File: src/rtl/sillyfunction_pkg.sv
// Shared definitions for the sillyfunction LUT evaluator.
//   state_e   : sweep controller states
//   SILLY_TT  : truth table of y = ~b & ~c | a & ~b (minterms 0, 4, 5; a is MSB)
//   tt_width  : number of truth-table entries for n inputs
package sillyfunction_pkg;

  typedef enum logic {
    IDLE  = 1'b0,
    SWEEP = 1'b1
  } state_e;

  localparam logic [7:0] SILLY_TT = 8'b0011_0001;

  function automatic int tt_width(input int n);
    return 1 << n;
  endfunction

endpackage

File: src/rtl/lut_cfg_shift.sv
// Serial truth-table loader.
// Bits arrive MSB (entry TT_W-1) first and shift into a shadow register. The
// TT_W-th bit raises commit_o combinationally, with commit_tt_o carrying the
// complete new table (including that bit), so the owner can copy it on the same
// edge. cfg_done_o is the registered commit, one cycle later.
//   clk, rst_n   : clock, async active-low reset
//   cfg_valid_i  : one table bit this cycle
//   cfg_bit_i    : the table bit
//   commit_o     : new table completes on this edge
//   commit_tt_o  : full table to commit
//   cfg_done_o   : one-cycle pulse after the commit edge
module lut_cfg_shift #(
  parameter int N_IN = 3,
  parameter int TT_W = 8
) (
  input  logic            clk,
  input  logic            rst_n,
  input  logic            cfg_valid_i,
  input  logic            cfg_bit_i,
  output logic            commit_o,
  output logic [TT_W-1:0] commit_tt_o,
  output logic            cfg_done_o
);

  logic [TT_W-1:0] shadow_q, shadow_d;
  logic [N_IN-1:0] cnt_q, cnt_d;
  logic            done_q;

  always_comb begin
    // NOTE: every always_comb output gets a default first so no path leaves it unassigned (no latch).
    shadow_d = shadow_q;
    cnt_d    = cnt_q;
    if (cfg_valid_i) begin
      shadow_d = {shadow_q[TT_W-2:0], cfg_bit_i};
      // TT_W is exactly 2^N_IN, so the counter wraps to 0 on the commit bit by itself.
      cnt_d    = cnt_q + N_IN'(1);
    end
  end

  assign commit_o    = cfg_valid_i && (cnt_q == N_IN'(TT_W - 1));
  assign commit_tt_o = shadow_d;
  assign cfg_done_o  = done_q;

  always_ff @(posedge clk or negedge rst_n) begin
    if (!rst_n) begin
      shadow_q <= '0;
      cnt_q    <= '0;
      done_q   <= 1'b0;
    end else begin
      // NOTE: sequential state uses non-blocking assignments so all flops update from pre-edge values.
      shadow_q <= shadow_d;
      cnt_q    <= cnt_d;
      done_q   <= commit_o;
    end
  end

endmodule

File: src/rtl/sillyfunction_lut.sv
// Registered N_IN-input programmable truth-table evaluator.
// Streams in_vec -> (out_y, out_vec) with one cycle of latency under valid/ready
// flow control, or sweeps every input vector in ascending order on sweep_start
// and reports how many of them produced y=1.
//   clk, rst_n                     : clock, async active-low reset
//   cfg_valid, cfg_bit, cfg_done   : serial table load (MSB first), commit pulse
//   in_valid, in_vec, in_ready     : input vector stream
//   sweep_start, sweep_busy        : exhaustive sweep control/status
//   out_valid, out_ready           : output handshake
//   out_y, out_vec, out_last       : result, producing vector, last-of-sweep flag
//   sweep_ones                     : 1-count of the last completed sweep
module sillyfunction_lut
  import sillyfunction_pkg::*;
#(
  parameter int                          N_IN       = 3,
  parameter logic [tt_width(N_IN)-1:0]   DEFAULT_TT = SILLY_TT
) (
  input  logic            clk,
  input  logic            rst_n,
  input  logic            cfg_valid,
  input  logic            cfg_bit,
  output logic            cfg_done,
  input  logic            in_valid,
  input  logic [N_IN-1:0] in_vec,
  output logic            in_ready,
  input  logic            sweep_start,
  output logic            sweep_busy,
  output logic            out_valid,
  input  logic            out_ready,
  output logic            out_y,
  output logic [N_IN-1:0] out_vec,
  output logic            out_last,
  output logic [N_IN:0]   sweep_ones
);

  localparam int            TT_W     = tt_width(N_IN);
  localparam logic [N_IN:0] LAST_CNT = (N_IN + 1)'(TT_W - 1);

  state_e            state_q;
  logic [N_IN:0]     cnt_q;
  logic [N_IN:0]     ones_acc_q;
  logic [N_IN:0]     sweep_ones_q;
  logic [TT_W-1:0]   table_q;
  logic              out_valid_q;
  logic              out_y_q;
  logic [N_IN-1:0]   out_vec_q;
  logic              out_last_q;

  logic              cfg_commit;
  logic [TT_W-1:0]   cfg_tt;

  logic              advance;
  logic              cap_stream;
  logic              cap_sweep;
  logic              capture;
  logic [N_IN-1:0]   cap_vec;
  logic              cap_y;
  logic              cap_last;
  logic [N_IN:0]     cap_inc;

  lut_cfg_shift #(
    .N_IN (N_IN),
    .TT_W (TT_W)
  ) u_cfg (
    .clk         (clk),
    .rst_n       (rst_n),
    .cfg_valid_i (cfg_valid),
    .cfg_bit_i   (cfg_bit),
    .commit_o    (cfg_commit),
    .commit_tt_o (cfg_tt),
    .cfg_done_o  (cfg_done)
  );

  // The output register may load whenever it is empty or being drained.
  assign advance    = !out_valid_q || out_ready;
  // sweep_start wins over a same-cycle stream vector, which stays unconsumed.
  assign in_ready   = (state_q == IDLE) && !sweep_start && advance;
  assign cap_stream = in_valid && in_ready;
  assign cap_sweep  = (state_q == SWEEP) && advance;
  assign capture    = cap_stream || cap_sweep;

  always_comb begin
    cap_vec = in_vec;
    if (state_q == SWEEP) cap_vec = cnt_q[N_IN-1:0];
  end

  // Captures read the pre-commit table, so a vector taken on the commit edge
  // still sees the old function.
  assign cap_y    = table_q[cap_vec];
  assign cap_last = cap_sweep && (cnt_q == LAST_CNT);
  assign cap_inc  = (N_IN + 1)'(cap_y);

  always_ff @(posedge clk or negedge rst_n) begin
    if (!rst_n) begin
      state_q      <= IDLE;
      cnt_q        <= '0;
      ones_acc_q   <= '0;
      sweep_ones_q <= '0;
      // NOTE: the truth table is a plain register bank, not a RAM, so it takes a reset value.
      table_q      <= DEFAULT_TT;
      out_valid_q  <= 1'b0;
      out_y_q      <= 1'b0;
      out_vec_q    <= '0;
      out_last_q   <= 1'b0;
    end else begin
      if (cfg_commit) table_q <= cfg_tt;

      // Without a capture the result fields hold; only out_valid clears on acceptance.
      if (capture) begin
        out_valid_q <= 1'b1;
        out_y_q     <= cap_y;
        out_vec_q   <= cap_vec;
        out_last_q  <= cap_last;
      end else if (out_ready) begin
        out_valid_q <= 1'b0;
      end

      case (state_q)
        IDLE: begin
          if (sweep_start) begin
            state_q    <= SWEEP;
            cnt_q      <= '0;
            ones_acc_q <= '0;
          end
        end
        SWEEP: begin
          if (advance) begin
            cnt_q      <= cnt_q + (N_IN + 1)'(1);
            ones_acc_q <= ones_acc_q + cap_inc;
            if (cap_last) begin
              state_q      <= IDLE;
              sweep_ones_q <= ones_acc_q + cap_inc;
            end
          end
        end
        default: state_q <= IDLE;
      endcase
    end
  end

  assign sweep_busy = (state_q == SWEEP);
  assign out_valid  = out_valid_q;
  assign out_y      = out_y_q;
  assign out_vec    = out_vec_q;
  assign out_last   = out_last_q;
  assign sweep_ones = sweep_ones_q;

endmodule

File: config.mk
export PLATFORM = ihp-sg13g2
export DESIGN_NAME = sillyfunction_lut
export DESIGN_NICKNAME = d
export VERILOG_FILES = /design/src/rtl/sillyfunction_pkg.sv /design/src/rtl/lut_cfg_shift.sv /design/src/rtl/sillyfunction_lut.sv
export SDC_FILE = /design/constraint.sdc
export NUM_CORES = 1
export LEC_CHECK = 0
export ABC_AREA = 0
export BUFFER_PORTS_ARGS = -buffer_cell sg13g2_buf_2
export CORE_MARGIN = 35
export CORE_UTILIZATION = 34
export CTS_BUF_LIST = sg13g2_buf_8
export CTS_CLUSTER_DIAMETER = 40
export DETAILED_ROUTE_END_ITERATION = 12
export PLACE_DENSITY = 0.54
export SYNTH_ARGS = -nofsm -noshare
export SYNTH_HDL_FRONTEND = slang
export SYNTH_SLANG_ARGS = --single-unit
File: constraint.sdc
create_clock -name clk -period 2.2 [get_ports clk]
set_input_delay 0.44 -clock clk [delete_from_list [all_inputs] [get_ports clk]]
set_output_delay 0.44 -clock clk [all_outputs]
set_load 0.005 [all_outputs]
# Word level (Yosys, flattened, before mapping)
# Index checks and enable logic that the tools add are counted.
# totals
output_inout_bits	13
elab_cells	49
regBits	39
inputBits	10
# classes
magnitude_cmp	1
n_eq_ne	4
muxes	15
n_addsub	3
n_reduce_logical	13
bitwise_logic	1
# ops
op	count
4-bit one-hot mux with 2 select lines	2
4-bit 2-to-1 mux	3
8-bit 2-to-1 mux	1
1-bit logical AND	6
1-bit 2-to-1 mux	6
4-bit by 1-bit adder with 4-bit output	1
4-bit by 1-bit adder with 4-bit output, second input constant	1
4-bit by 3-bit equality test with 1-bit output, second input constant	1
3-bit by 4-bit less-than comparator with 1-bit output, second input constant	1
3-bit by 1-bit adder with 3-bit output, second input constant	1
1-bit binary-select mux with 3-bit select	1
3-bit equality test, second input constant	1
3-bit 2-to-1 mux	1
3-bit AND reduction	1
1-bit zero test	2
1-bit logical OR	2
2-bit by 1-bit inequality test with 1-bit output, second input constant	1
2-bit inequality test, second input constant	1
1-bit one-hot mux with 2 select lines	1
2-bit AND reduction	1
2-bit nonzero test	1
1-bit inverter	1

# Longest topological paths before layout
# Gate-level depths: netlist of the first run.
# depth
ltp_word	7
depth_mapped	9
ltp_nobuf	6

# Modules after synthesis
# Synthesis of the first run repeated with hierarchy kept, for this count alone.
# unflattened
hier_cells	169
hier_area_um2	3351.1
# modules_own_cells
mod	n_inst	seq_area_each_um2	area_per_inst_um2	cells_per_inst
sillyfunction_lut	1	1322.7	2500.2	141
lut_cfg_shift	1	587.9	851.0	28

# Worst setup path before layout of the first run
# No wires, ideal clock.
# synth_path
path_type	input -> register
from	input port in_vec[0]
to	register sweep_ones_q[3] (netlist: sweep_ones[3])
path_buffers	2
arrival_ns	1.203
required_time_ns	2.072
slack_ns	0.869
setup_ns	0.128
stages	8
path_cell_list	mux2_2 nor2_1 a21oi_1 a221oi_1 buf_4 buf_16 nand2b_1 nand3_1
# synth_between
elab_chain_cells	4
# synth_rtl
item	line_no	text
from (decl)	sillyfunction_lut.sv:24	input logic [N_IN-1:0] in_vec,
3-bit 2-to-1 mux	sillyfunction_lut.sv:84	if (state_q == SWEEP) cap_vec = cnt_q[N_IN-1:0];
1-bit binary-select mux with 3-bit select	sillyfunction_lut.sv:89	assign cap_y = table_q[cap_vec];
1-bit 2-to-1 mux (implied by the code)	sillyfunction_lut.sv:89	
4-bit by 1-bit adder with 4-bit output	sillyfunction_lut.sv:132	sweep_ones_q <= ones_acc_q + cap_inc;
to (signal assigned)	sillyfunction_lut.sv:132	
to (decl)	sillyfunction_lut.sv:42	logic [N_IN:0] sweep_ones_q;
# Every way passes these cells. The select of a mux whose other input is x is not followed.
# A chain may end at the register's enable or synchronous reset.

# Worst setup path after layout of the first run
# layout_path
from	register state_q (netlist: sweep_busy)
to	register ones_acc_q[3]
# layout_between
elab_chain_cells	6
elab_cells_between_ends	10
cone_classes	add/sub (1); eq/ne (2); mux (5); bitwise (1); reduce/logical (1)
# layout_rtl
item	line_no	text
from (decl)	sillyfunction_lut.sv:39	state_e state_q;
from (signal assigned)	sillyfunction_lut.sv:95	state_q <= IDLE;
from (signal assigned)	sillyfunction_lut.sv:121	state_q <= SWEEP;
from (signal assigned)	sillyfunction_lut.sv:131	state_q <= IDLE;
3-bit 2-to-1 mux	sillyfunction_lut.sv:84	
1-bit binary-select mux with 3-bit select	sillyfunction_lut.sv:89	
1-bit 2-to-1 mux (implied by the code)	sillyfunction_lut.sv:89	
4-bit by 1-bit adder with 4-bit output	sillyfunction_lut.sv:129	ones_acc_q <= ones_acc_q + cap_inc;
4-bit 2-to-1 mux	sillyfunction_lut.sv:127	if (advance) begin
4-bit one-hot mux with 2 select lines	sillyfunction_lut.sv:118	case (state_q)
to (signal assigned)	sillyfunction_lut.sv:129	
to (decl)	sillyfunction_lut.sv:41	logic [N_IN:0] ones_acc_q;
# Parallel ways exist; a longest one is shown, timed or not. The select of a mux whose other input is x is not followed.

==> results of run 1 <==
cell type report:
cell class,count,area (sq um)
fill,647,6070
inverter,10,54.4
sequential,39,1910
timing repair buffer,39,325
clock buffer,9,212
clock inverter,1,5.44
multi-input combinational,124,1380
state kept, by name, indices dropped and copies added, names as in the netlist:
register          cells
u_cfg.cnt_q           3
out_valid             1
sweep_busy            1
out_vec               3
ones_acc_q            4
sweep_ones            4
out_last              1
table_q               8
u_cfg.cfg_done_o      1
cnt_q                 4
out_y                 1
u_cfg.shadow_q        8
cell families after synthesis:
kind of cell              share of synthesized area
xor gates and xnor gates                     0.0289
and+or+nand+nor                               0.173
AOI/OAI and AO/OA                            0.0906
muxes                                        0.0984
DFF                                           0.543
buffers and inverters                        0.0665
through the flow:
| stage | total power, uW | utilization | setup slack (ns) | hold slack, ns | std cells |
|---|---|---|---|---|---|
| finish | 2740 | 0.390 | 0.582 | 0.278 | 222 |
| global route | 2920 | 0.390 | 0.397 | 0.290 | 222 |
| CTS | 2780 | 0.390 | 0.544 | 0.282 | 222 |
| detailed placement | 2290 | 0.368 | 0.401 | 0.275 | 212 |
| global placement | 2290 | 0.368 | 0.447 | 0.276 | 212 |
| floorplan | 2180 | - | 0.869 | 0.261 | 185 |
layer usage:
layer / GRT usage / vias to the layer above / part of all wire
Metal1: - / 754 / -
Metal2: 0.0710 / 596 / 0.53
Metal3: 0.0479 / 10 / 0.47
Metal4: 0 / 0 / 0.0061
Metal5: 0 / - / 0
cells in the mapped netlist:
| master | instances | area (sq um) |
|---|---|---|
| nor3_2 | 2 | 32.7 |
| dfrbpq_1 | 39 | 1910 |
| nor4_1 | 1 | 10.9 |
| nor2b_1 | 6 | 54.4 |
| nor2_1 | 7 | 50.8 |
| inv_1 | 10 | 54.4 |
| nand3_1 | 14 | 127 |
| buf_4 | 2 | 29.0 |
| nand2_1 | 11 | 79.8 |
| a221oi_1 | 1 | 14.5 |
| buf_16 | 2 | 90.7 |
| nand4_1 | 6 | 65.3 |
| o21ai_1 | 18 | 163 |
| xnor2_1 | 4 | 58.1 |
| mux2_2 | 1 | 20.0 |
| nand3b_1 | 2 | 25.4 |
| nor4_2 | 1 | 21.8 |
| mux2_1 | 18 | 327 |
| buf_2 | 1 | 9.07 |
| a21o_1 | 1 | 12.7 |
| nand2b_1 | 6 | 54.4 |
| and2_1 | 3 | 27.2 |
| a21oi_1 | 7 | 63.5 |
| and4_1 | 1 | 14.5 |
| a22oi_1 | 6 | 65.1 |
| buf_1 | 7 | 50.8 |
| or2_1 | 5 | 45.4 |
| xor2_1 | 3 | 43.5 |
worst paths after layout:
check	to	start	slack [ns]
max in group asynchronous	table_q[4]	rst_n	1.17
min in group asynchronous	sweep_busy	rst_n	0.50
max	ones_acc_q[3]	sweep_busy	0.58
max reg2reg	ones_acc_q[3]	sweep_busy	0.58
min reg2reg	u_cfg.cnt_q[2]	u_cfg.cnt_q[2]	0.28
min	u_cfg.cnt_q[2]	u_cfg.cnt_q[2]	0.28
power by group:
| group | internal [uW] | total (uW) | switching (uW) |
|---|---|---|---|
| registers | 1370 | 1500 | 134 |
| clock network | 301 | 484 | 183 |
| logic | 376 | 758 | 381 |
worst register-to-register path, delay by kind of cell, from the launching register on:
kind | cells | stage delay, ns
AO/OA/AOI/OAI | 4 | 0.66
buffers and inverters | 1 | 0.25
flip-flops | 1 | 0.28
multiplexers | 1 | 0.24
AND/OR/NAND/NOR | 1 | 0.06
==> flow_summary.ini, run 1 <==
[run_status]
status = complete, no violations

[global_route]
grt_max_degree = 9
grt_pass1_wl_um = 9220
antenna_found_initial = 0
grt.overflow.total = 0
first_global_vias = 1432
grt_util_all_layers = 0.0291

[cts]
path_clk_slew_ns = 0.03
cts_resized = 0
cts_tree = done
h-tree-depth = 3
cts_root_buf = buf_8
cts_setup_buffers = 0
cts_buffers = 9
clk_latency_ns = 0.17
cts_sinks = 39
clock_path_buffers = 2
cts_hold_buf = 0

[setup_path]
critPathLaunchType = register
crit_cells = 7
r2r_cells = 7
path_cells = mux2_2 -> nor2_1 -> a21oi_1 -> a221oi_1 -> buf_1 -> o21ai_1 -> a22oi_1
cp-end-kind = register
worstSetupPathType = register to register
required_ns = 2.24
worstPathBufferInverterCount = 1
critical-path-slowest-cell = a221oi_1
critPathMaxFanout = 8
crit_path_max_incr_delay_ns = 0.40
arrival_ns = 1.65
cp_top_family = compound AO/OA/AOI/OAI gates

[route]
antenna_left = 0
route.metal4.wl_um = 36
wl_metal2_um = 3110
via_per_inst = 6.13
wirelength_um = 5900
drtPass1Iterations = 4
dr_wl_metal3_um = 2750
wl_per_cell_um = 26.6
route.detailed.drc = 0
vias = 1360
drt_iter0_markers = 71

[finish]
drive_above_1_share = 0.162
layout_common_cells = dfrbpq_1 (39), buf_2 (23), mux2_1 (18), o21ai_1 (18), buf_1 (16)
syn2layout_area_growth_pct = 10.3
fin_nets = 233
final_area_sq_um = 3880
layout_commonest_cell = dfrbpq_1
diodes = 0

[sta]
final-hold-violation-count = 0
fin_crit_sh = 0.735
skew_ns = 0.00234
post-route-min-period_ns = 1.62
finalSetupViolations = 0
drv_slew = 0
fmax_mhz = 618
grt_setup_unrepaired = no
relSlewSlack = 0.781
worst_slew_pin_slew_ns = 0.550
setup-tns-final_ns = 0
drv_fanout = 0

[yosys]
syn_inst = 185
ys_ff_latch = 39
synthDistinctLibCells = 28
yosysWarnings = 1
syn_area_sq_um = 3520
avgSynthCellArea_sq_um = 19.0
synth_nets = 195
seq_area_frac_synth = 0.543

[floorplan]
die_x_um = 172
core_sq_um = 9950
initial_utilization = 0.354
io_pins = 23
dieArea_sq_um = 29500
dieHeight_um = 172
num_rows = 26
tap_cells = 0

[pwr]
p_leak_uw = 0.394
power_per_cell_area_nw_per_um2 = 706
vdd_drop_max_mv = 6.14

[job]
cap_violations = 0

[placement]
dp_hpwl_um = 4610
io_buffers = 22
placed_area_sq_um = 3670
place_congestion = 0.488

[min_path]
hold_depth = 1
min_path_type = register to register
Power figures use the tool's default switching activity.
==> inputs of run 2 (changes only) <==
--- a/config.mk
+++ b/config.mk
@@ -12,7 +12,7 @@
 export CTS_BUF_LIST = sg13g2_buf_8
 export CTS_CLUSTER_DIAMETER = 40
 export DETAILED_ROUTE_END_ITERATION = 12
-export PLACE_DENSITY = 0.54
+export PLACE_DENSITY = 0.56
 export SYNTH_ARGS = -nofsm -noshare
 export SYNTH_HDL_FRONTEND = slang
 export SYNTH_SLANG_ARGS = --single-unit
==> constraint.sdc (replaced) <==
create_clock -name clk -period 1.45 [get_ports clk]
set_input_delay 0.29 -clock clk [delete_from_list [all_inputs] [get_ports clk]]
set_output_delay 0.29 -clock clk [all_outputs]
set_load 0.005 [all_outputs]
==> run 2 against run 1 <==
  * Core utilization rose by 0.98 points
  * First-iteration DRC count fell by 31%
  * Die area did not move
  * Final area rose by 2.5%
  * Combinational power rose by 72%
  * Sequential cell count did not move
  * Worst hold slack improved by 0.0027 ns
  * Clock skew rose by 0.00094 ns
  * Sequential power rose by 53%
  * Register-to-register slack got worse by 0.46 ns
  * Critical endpoint is now sweep_ones[0]
  * Largest cell class unchanged
  * Highest routed layer unchanged
==> flow_summary.ini, run 2 (synthesis gave the netlist of run 1 again) <==
[global_route]
antenna_found_initial = 0
grt_util_all_layers = 0.0296
grt.overflow.total = 0
first_global_vias = 1527
grt_max_degree = 9
grt_pass1_wl_um = 9550

[route]
antenna_left = 0
route.detailed.drc = 0
vias = 1430
drtPass1Iterations = 4
wl_per_cell_um = 25.8
drt_iter0_markers = 49
wirelength_um = 6010
via_per_inst = 6.14

[floorplan]
dieArea_sq_um = 29500
die_x_um = 172
tap_cells = 0
io_pins = 23
num_rows = 26
dieHeight_um = 172
core_sq_um = 9950
initial_utilization = 0.354

[cts]
cts_resized = 0
clk_latency_ns = 0.17
cts_sinks = 39
clock_path_buffers = 2
cts_tree = done
h-tree-depth = 3
path_clk_slew_ns = 0.03
cts_root_buf = buf_8
cts_buffers = 9

[sta]
grt_setup_unrepaired = no
fin_crit_sh = 0.918
setup-tns-final_ns = 0
drv_fanout = 0
post-route-min-period_ns = 1.33
skew_ns = 0.00327
worst_slew_pin_slew_ns = 0.248
drv_slew = 0
fmax_mhz = 752
final-hold-violation-count = 0
fin_ws_ns = 0.120
finalSetupViolations = 0
relSlewSlack = 0.901

[pwr]
vdd_drop_max_mv = 5.33
p_leak_uw = 0.394
power_per_cell_area_nw_per_um2 = 1080

[placement]
dp_slack_ns = 0.0549
io_buffers = 22
dp_hpwl_um = 4630
place_congestion = 0.489

[setup_path]
rrSetupSlack_ns = 0.12
crit_path_end = sweep_ones[0]
r2r_cells = 8
critPathLaunchType = register
cp-end-kind = register
r2r_start = sweep_busy
worstSetupPathType = register to register
reg2reg_to = sweep_ones[0]
required_ns = 1.50
crit_start = sweep_busy
critPathMaxFanout = 8
arrival_ns = 1.38

[finish]
final_util = 0.400
nFillCells = 628
syn2layout_area_growth_pct = 13.1
largestRegisters = table_q: 8 flops, u_cfg.shadow_q: 8 flops
layout_common_cells = dfrbpq_1 (39), buf_1 (25), buf_2 (24)
drive_above_1_share = 0.163
fin_nets = 244
diodes = 0
layout_commonest_cell = dfrbpq_1

[job]
cap_violations = 0

[min_path]
hold_depth = 2
min_path_type = register to register

[run_status]
status = complete, no violations
run 2: cell types whose count changed in the layout (fill, tap and decap cells not counted):
cell,before,now
buf_2,23,24
buf_8,9,10
buf_1,16,25
run 2: layout make-up:
cell class                      count  area (sq um)  area share
Clock buffer                        9           212      0.0533
Clock inverter                      1          5.44     0.00137
Inverter                           10          54.4      0.0137
Multi-Input combinational cell    124          1380       0.346
Sequential cell                    39          1910       0.480
Timing Repair Buffer               50           423       0.106
run 2: metrics by stage:
step	hold WS (ns)	power, uW	cells	instance area, sq um
after floorplan	0.261	3310	185	3520
after global placement	0.275	3590	222	3760
after detailed placement	0.277	3600	222	3760
after CTS	0.285	4340	232	3980
after global routing	0.292	4580	233	3980
final	0.281	4310	233	3980
run 2: where the power goes:
group | internal (uW) | switching [uW]
Clock | 457 | 273
Combinational | 675 | 621
Sequential | 2080 | 210
Total | 3210 | 1100
run 2: layer usage:
metal / part of all wire / wire, um / GRT usage / up-vias
Metal1: - / - / - / 771
Metal2: 0.53 / 3190 / 0.0710 / 653
Metal3: 0.46 / 2780 / 0.0494 / 6
Metal4: 0.0065 / 39 / 0 / 0
Metal5: 0 / 0 / 0 / -
run 2: timing repair:
item	4_1_cts	5_1_grt
hold buffers	0	0
endpoints found under the setup margin	0	2
setup buffers	0	1
run 2: critical path, cell delays in order, from the launching register on:
cell      delay [ns]
dfrbpq_1        0.25
mux2_2          0.23
nor2_1          0.07
a21oi_1         0.07
a221oi_1        0.16
buf_2           0.15
buf_8           0.09
xor2_1          0.11
a21oi_1         0.07
run 2: how the worst min path moves through the flow:
stage / from / to / slack, ns
final: out_vec[1] / out_vec[1] / 0.28
after detailed placement: out_vec[1] / out_vec[1] / 0.28
after floorplan: u_cfg.cnt_q[2] / u_cfg.cnt_q[2] / 0.26
after global placement: u_cfg.cnt_q[2] / u_cfg.cnt_q[2] / 0.28
after CTS: out_vec[1] / out_vec[1] / 0.29
after global routing: out_vec[1] / out_vec[1] / 0.29
==> inputs of run 3 (changes only) <==
--- a/config.mk
+++ b/config.mk
@@ -13,6 +13,8 @@
 export CTS_CLUSTER_DIAMETER = 40
 export DETAILED_ROUTE_END_ITERATION = 12
 export PLACE_DENSITY = 0.56
+export SKIP_CTS_REPAIR_TIMING = 1
 export SYNTH_ARGS = -nofsm -noshare
 export SYNTH_HDL_FRONTEND = slang
+export SYNTH_HIERARCHICAL = 1
 export SYNTH_SLANG_ARGS = --single-unit
==> run 3 against run 2 <==
  * Final area shrank 5.9%
  * Sequential share of layout area increased by 3.0 points
  * Via count is 13% lower
  * Routed wire length decreased by 7.3%
  * Maximum frequency rose by 5.0%
  * Non-clock buffer count decreased by 13
  * Sequential power fell by 3%
  * Sequential cell count stayed put
  * Die area fell by 2.9%
  * Clock power decreased by 0.7%
  * Setup slack better by 0.063 ns
  * Largest cell class unchanged
  * Highest routed layer unchanged
==> flow_summary.ini, run 3 <==
[run_status]
status = complete, no violations

[sta]
finalSetupViolations = 0
setup-tns-final_ns = 0
post-route-min-period_ns = 1.27
relSlewSlack = 0.909
skew_ns = 0.00350
worst_slew_pin_slew_ns = 0.228
final-hold-violation-count = 0
fmax_mhz = 789
drv_fanout = 0
grt_setup_unrepaired = no
fin_ws_ns = 0.183
fin_crit_sh = 0.874
drv_slew = 0

[pwr]
power_per_cell_area_nw_per_um2 = 1050
p_leak_uw = 0.370
finalPower_uw = 3950
vdd_drop_max_mv = 4.91

[setup_path]
cp-end-kind = register
required_ns = 1.50
critical-path-slowest-cell = dfrbpq_1
r2r_cells = 7
crit_path_max_incr_delay_ns = 0.25
reg2reg_to = sweep_ones[2]
critPathMaxFanout = 8
path_cells = nor2b_1 -> a22oi_1 -> o21ai_1 -> a21oi_2 -> buf_2 -> or4_1 -> nand3_1
critPathLaunchType = register
r2r_start = sweep_busy
rrSetupSlack_ns = 0.18
crit_start = sweep_busy
worstSetupPathType = register to register
arrival_ns = 1.32

[route]
route.detailed.drc = 0
vias = 1249
wirelength_um = 5570
wl_per_cell_um = 26.6
via_per_inst = 5.98
drt_iter0_markers = 66
antenna_left = 0
drtPass1Iterations = 4

[yosys]
synthMuxAreaShare = 0.112
synthDistinctLibCells = 27
synth_top_area_cell = dfrbpq_1
ys.flop_type = dfrbpq_1
yosysWarnings = 4
synth_commonest_cells = dfrbpq_1 (39), o21ai_1 (18), nor2_1 (17)
seq_area_frac_synth = 0.570
yosys.area_share.simple = 0.148
post-synth-top-count-cell = dfrbpq_1
syn_inst = 169
ys_top_cells_by_area = dfrbpq_1 (57%), mux2_1 (7.0%), o21ai_1 (4.9%), nor2_1 (3.7%), nand2_1 (3.0%)
synth_xor_area_frac = 0.0217
synth_compound_area_frac = 0.0904
synth_comb_area_leader = simple AND/OR/NAND/NOR gates
avgSynthCellArea_sq_um = 19.8
ys_ff_latch = 39
syn_area_sq_um = 3350
netlist.area_leader.share = 0.570
synth_nets = 179

[job]
cap_violations = 0

[min_path]
worstHoldEndpoint = u_cfg/cnt_q[2]
min_path_type = register to register
worst_hold_startpoint = u_cfg/cnt_q[2]
hold_depth = 1

[cts]
cts_root_buf = buf_8
h-tree-depth = 3
clk_latency_ns = 0.17
cts_buffers = 9
cts_tree = done
cts_sinks = 39
path_clk_slew_ns = 0.03
clock_path_buffers = 2

[finish]
layout_commonest_cell = dfrbpq_1
final_util = 0.401
syn2layout_area_growth_pct = 11.9
diodes = 0
largestRegisters = table_q: 8 flops, u_cfg/shadow_q: 8 flops
fin_nets = 220
layout_common_cells = dfrbpq_1 (39), buf_2 (26), o21ai_1 (18)
finalNonFillerCells = 209
drive_above_1_share = 0.211

[placement]
dp_cells = 199
dp_hpwl_um = 4410
io_buffers = 22
dp_slack_ns = 0.105
place_congestion = 0.492

[floorplan]
num_rows = 25
core_sq_um = 9340
io_pins = 23
die_x_um = 169
dieArea_sq_um = 28700
initial_utilization = 0.359
tap_cells = 0
dieHeight_um = 169

[global_route]
grt.overflow.total = 0
antenna_found_initial = 0
grt_util_all_layers = 0.0276
grt_pass1_wl_um = 8600
grt_max_degree = 9
first_global_vias = 1358
[run 3: changes by cell type after synthesis, sizes merged, moves of 3 or more]
cell | previous run | this run
a22oi | 6 | 2
buf | 12 | 7
nand2 | 11 | 14
nand3 | 14 | 8
nand4 | 6 | 3
nor2 | 7 | 18
nor2b | 6 | 3
or2 | 5 | 0
or4 | 0 | 4
[run 3: layer usage]
metal	wire length, um	up-vias	part of all wire	track usage
Metal2	2820	547	0.51	0.0614
Metal5	0	-	0	0
Metal3	2690	8	0.48	0.0501
Metal1	-	694	-	-
Metal4	60	0	0.011	0
[run 3: cell families (layout without fill, tap and decap cells)]
group	Yosys count	after routing
compound gates	31	31
xor+xnor	5	5
buf+inv	18	58
simple gates	57	57
mux	19	19
flops	39	39
[run 3: critical path, delay by kind of cell (launching register included)]
kind	cells	cell delay, ns
and+or+nand+nor	3	0.36
buffers and inverters	1	0.14
AOI/OAI and AO/OA	3	0.40
DFF	1	0.25
[run 3: how the worst max path moves through the flow]
stage	to	slack, ns	depth (start not counted)
2_1_floorplan	ones_acc_q[3]	0.28	8
3_3_place_gp	sweep_ones[3]	0.11	8
3_5_place_dp	sweep_ones[2]	0.10	8
4_1_cts	sweep_ones[2]	0.16	7
5_1_grt	sweep_ones[2]	0.07	7
6_report	sweep_ones[2]	0.18	7
[run 3: area by class of cell]
| type | count | area, sq um |
|---|---|---|
| Clock buffer | 9 | 212 |
| Clock inverter | 1 | 5.44 |
| Fill cell | 586 | 5600 |
| Inverter | 11 | 59.9 |
| Multi-Input combinational cell | 112 | 1240 |
| Sequential cell | 39 | 1910 |
| Timing Repair Buffer | 37 | 316 |
[run 3: where the power goes]
group | internal, uW | total [uW] | switching [uW]
sequential | 2050 | 2230 | 186
combinational | 485 | 994 | 508
clock | 457 | 725 | 268
[run 3: metrics by stage]
step / hold WS [ns] / instance area (sq um)
2_1_floorplan: 0.259 / 3350
3_3_place_gp: 0.270 / 3530
3_5_place_dp: 0.273 / 3530
4_1_cts: 0.280 / 3750
5_1_grt: 0.279 / 3750
6_report: 0.275 / 3750
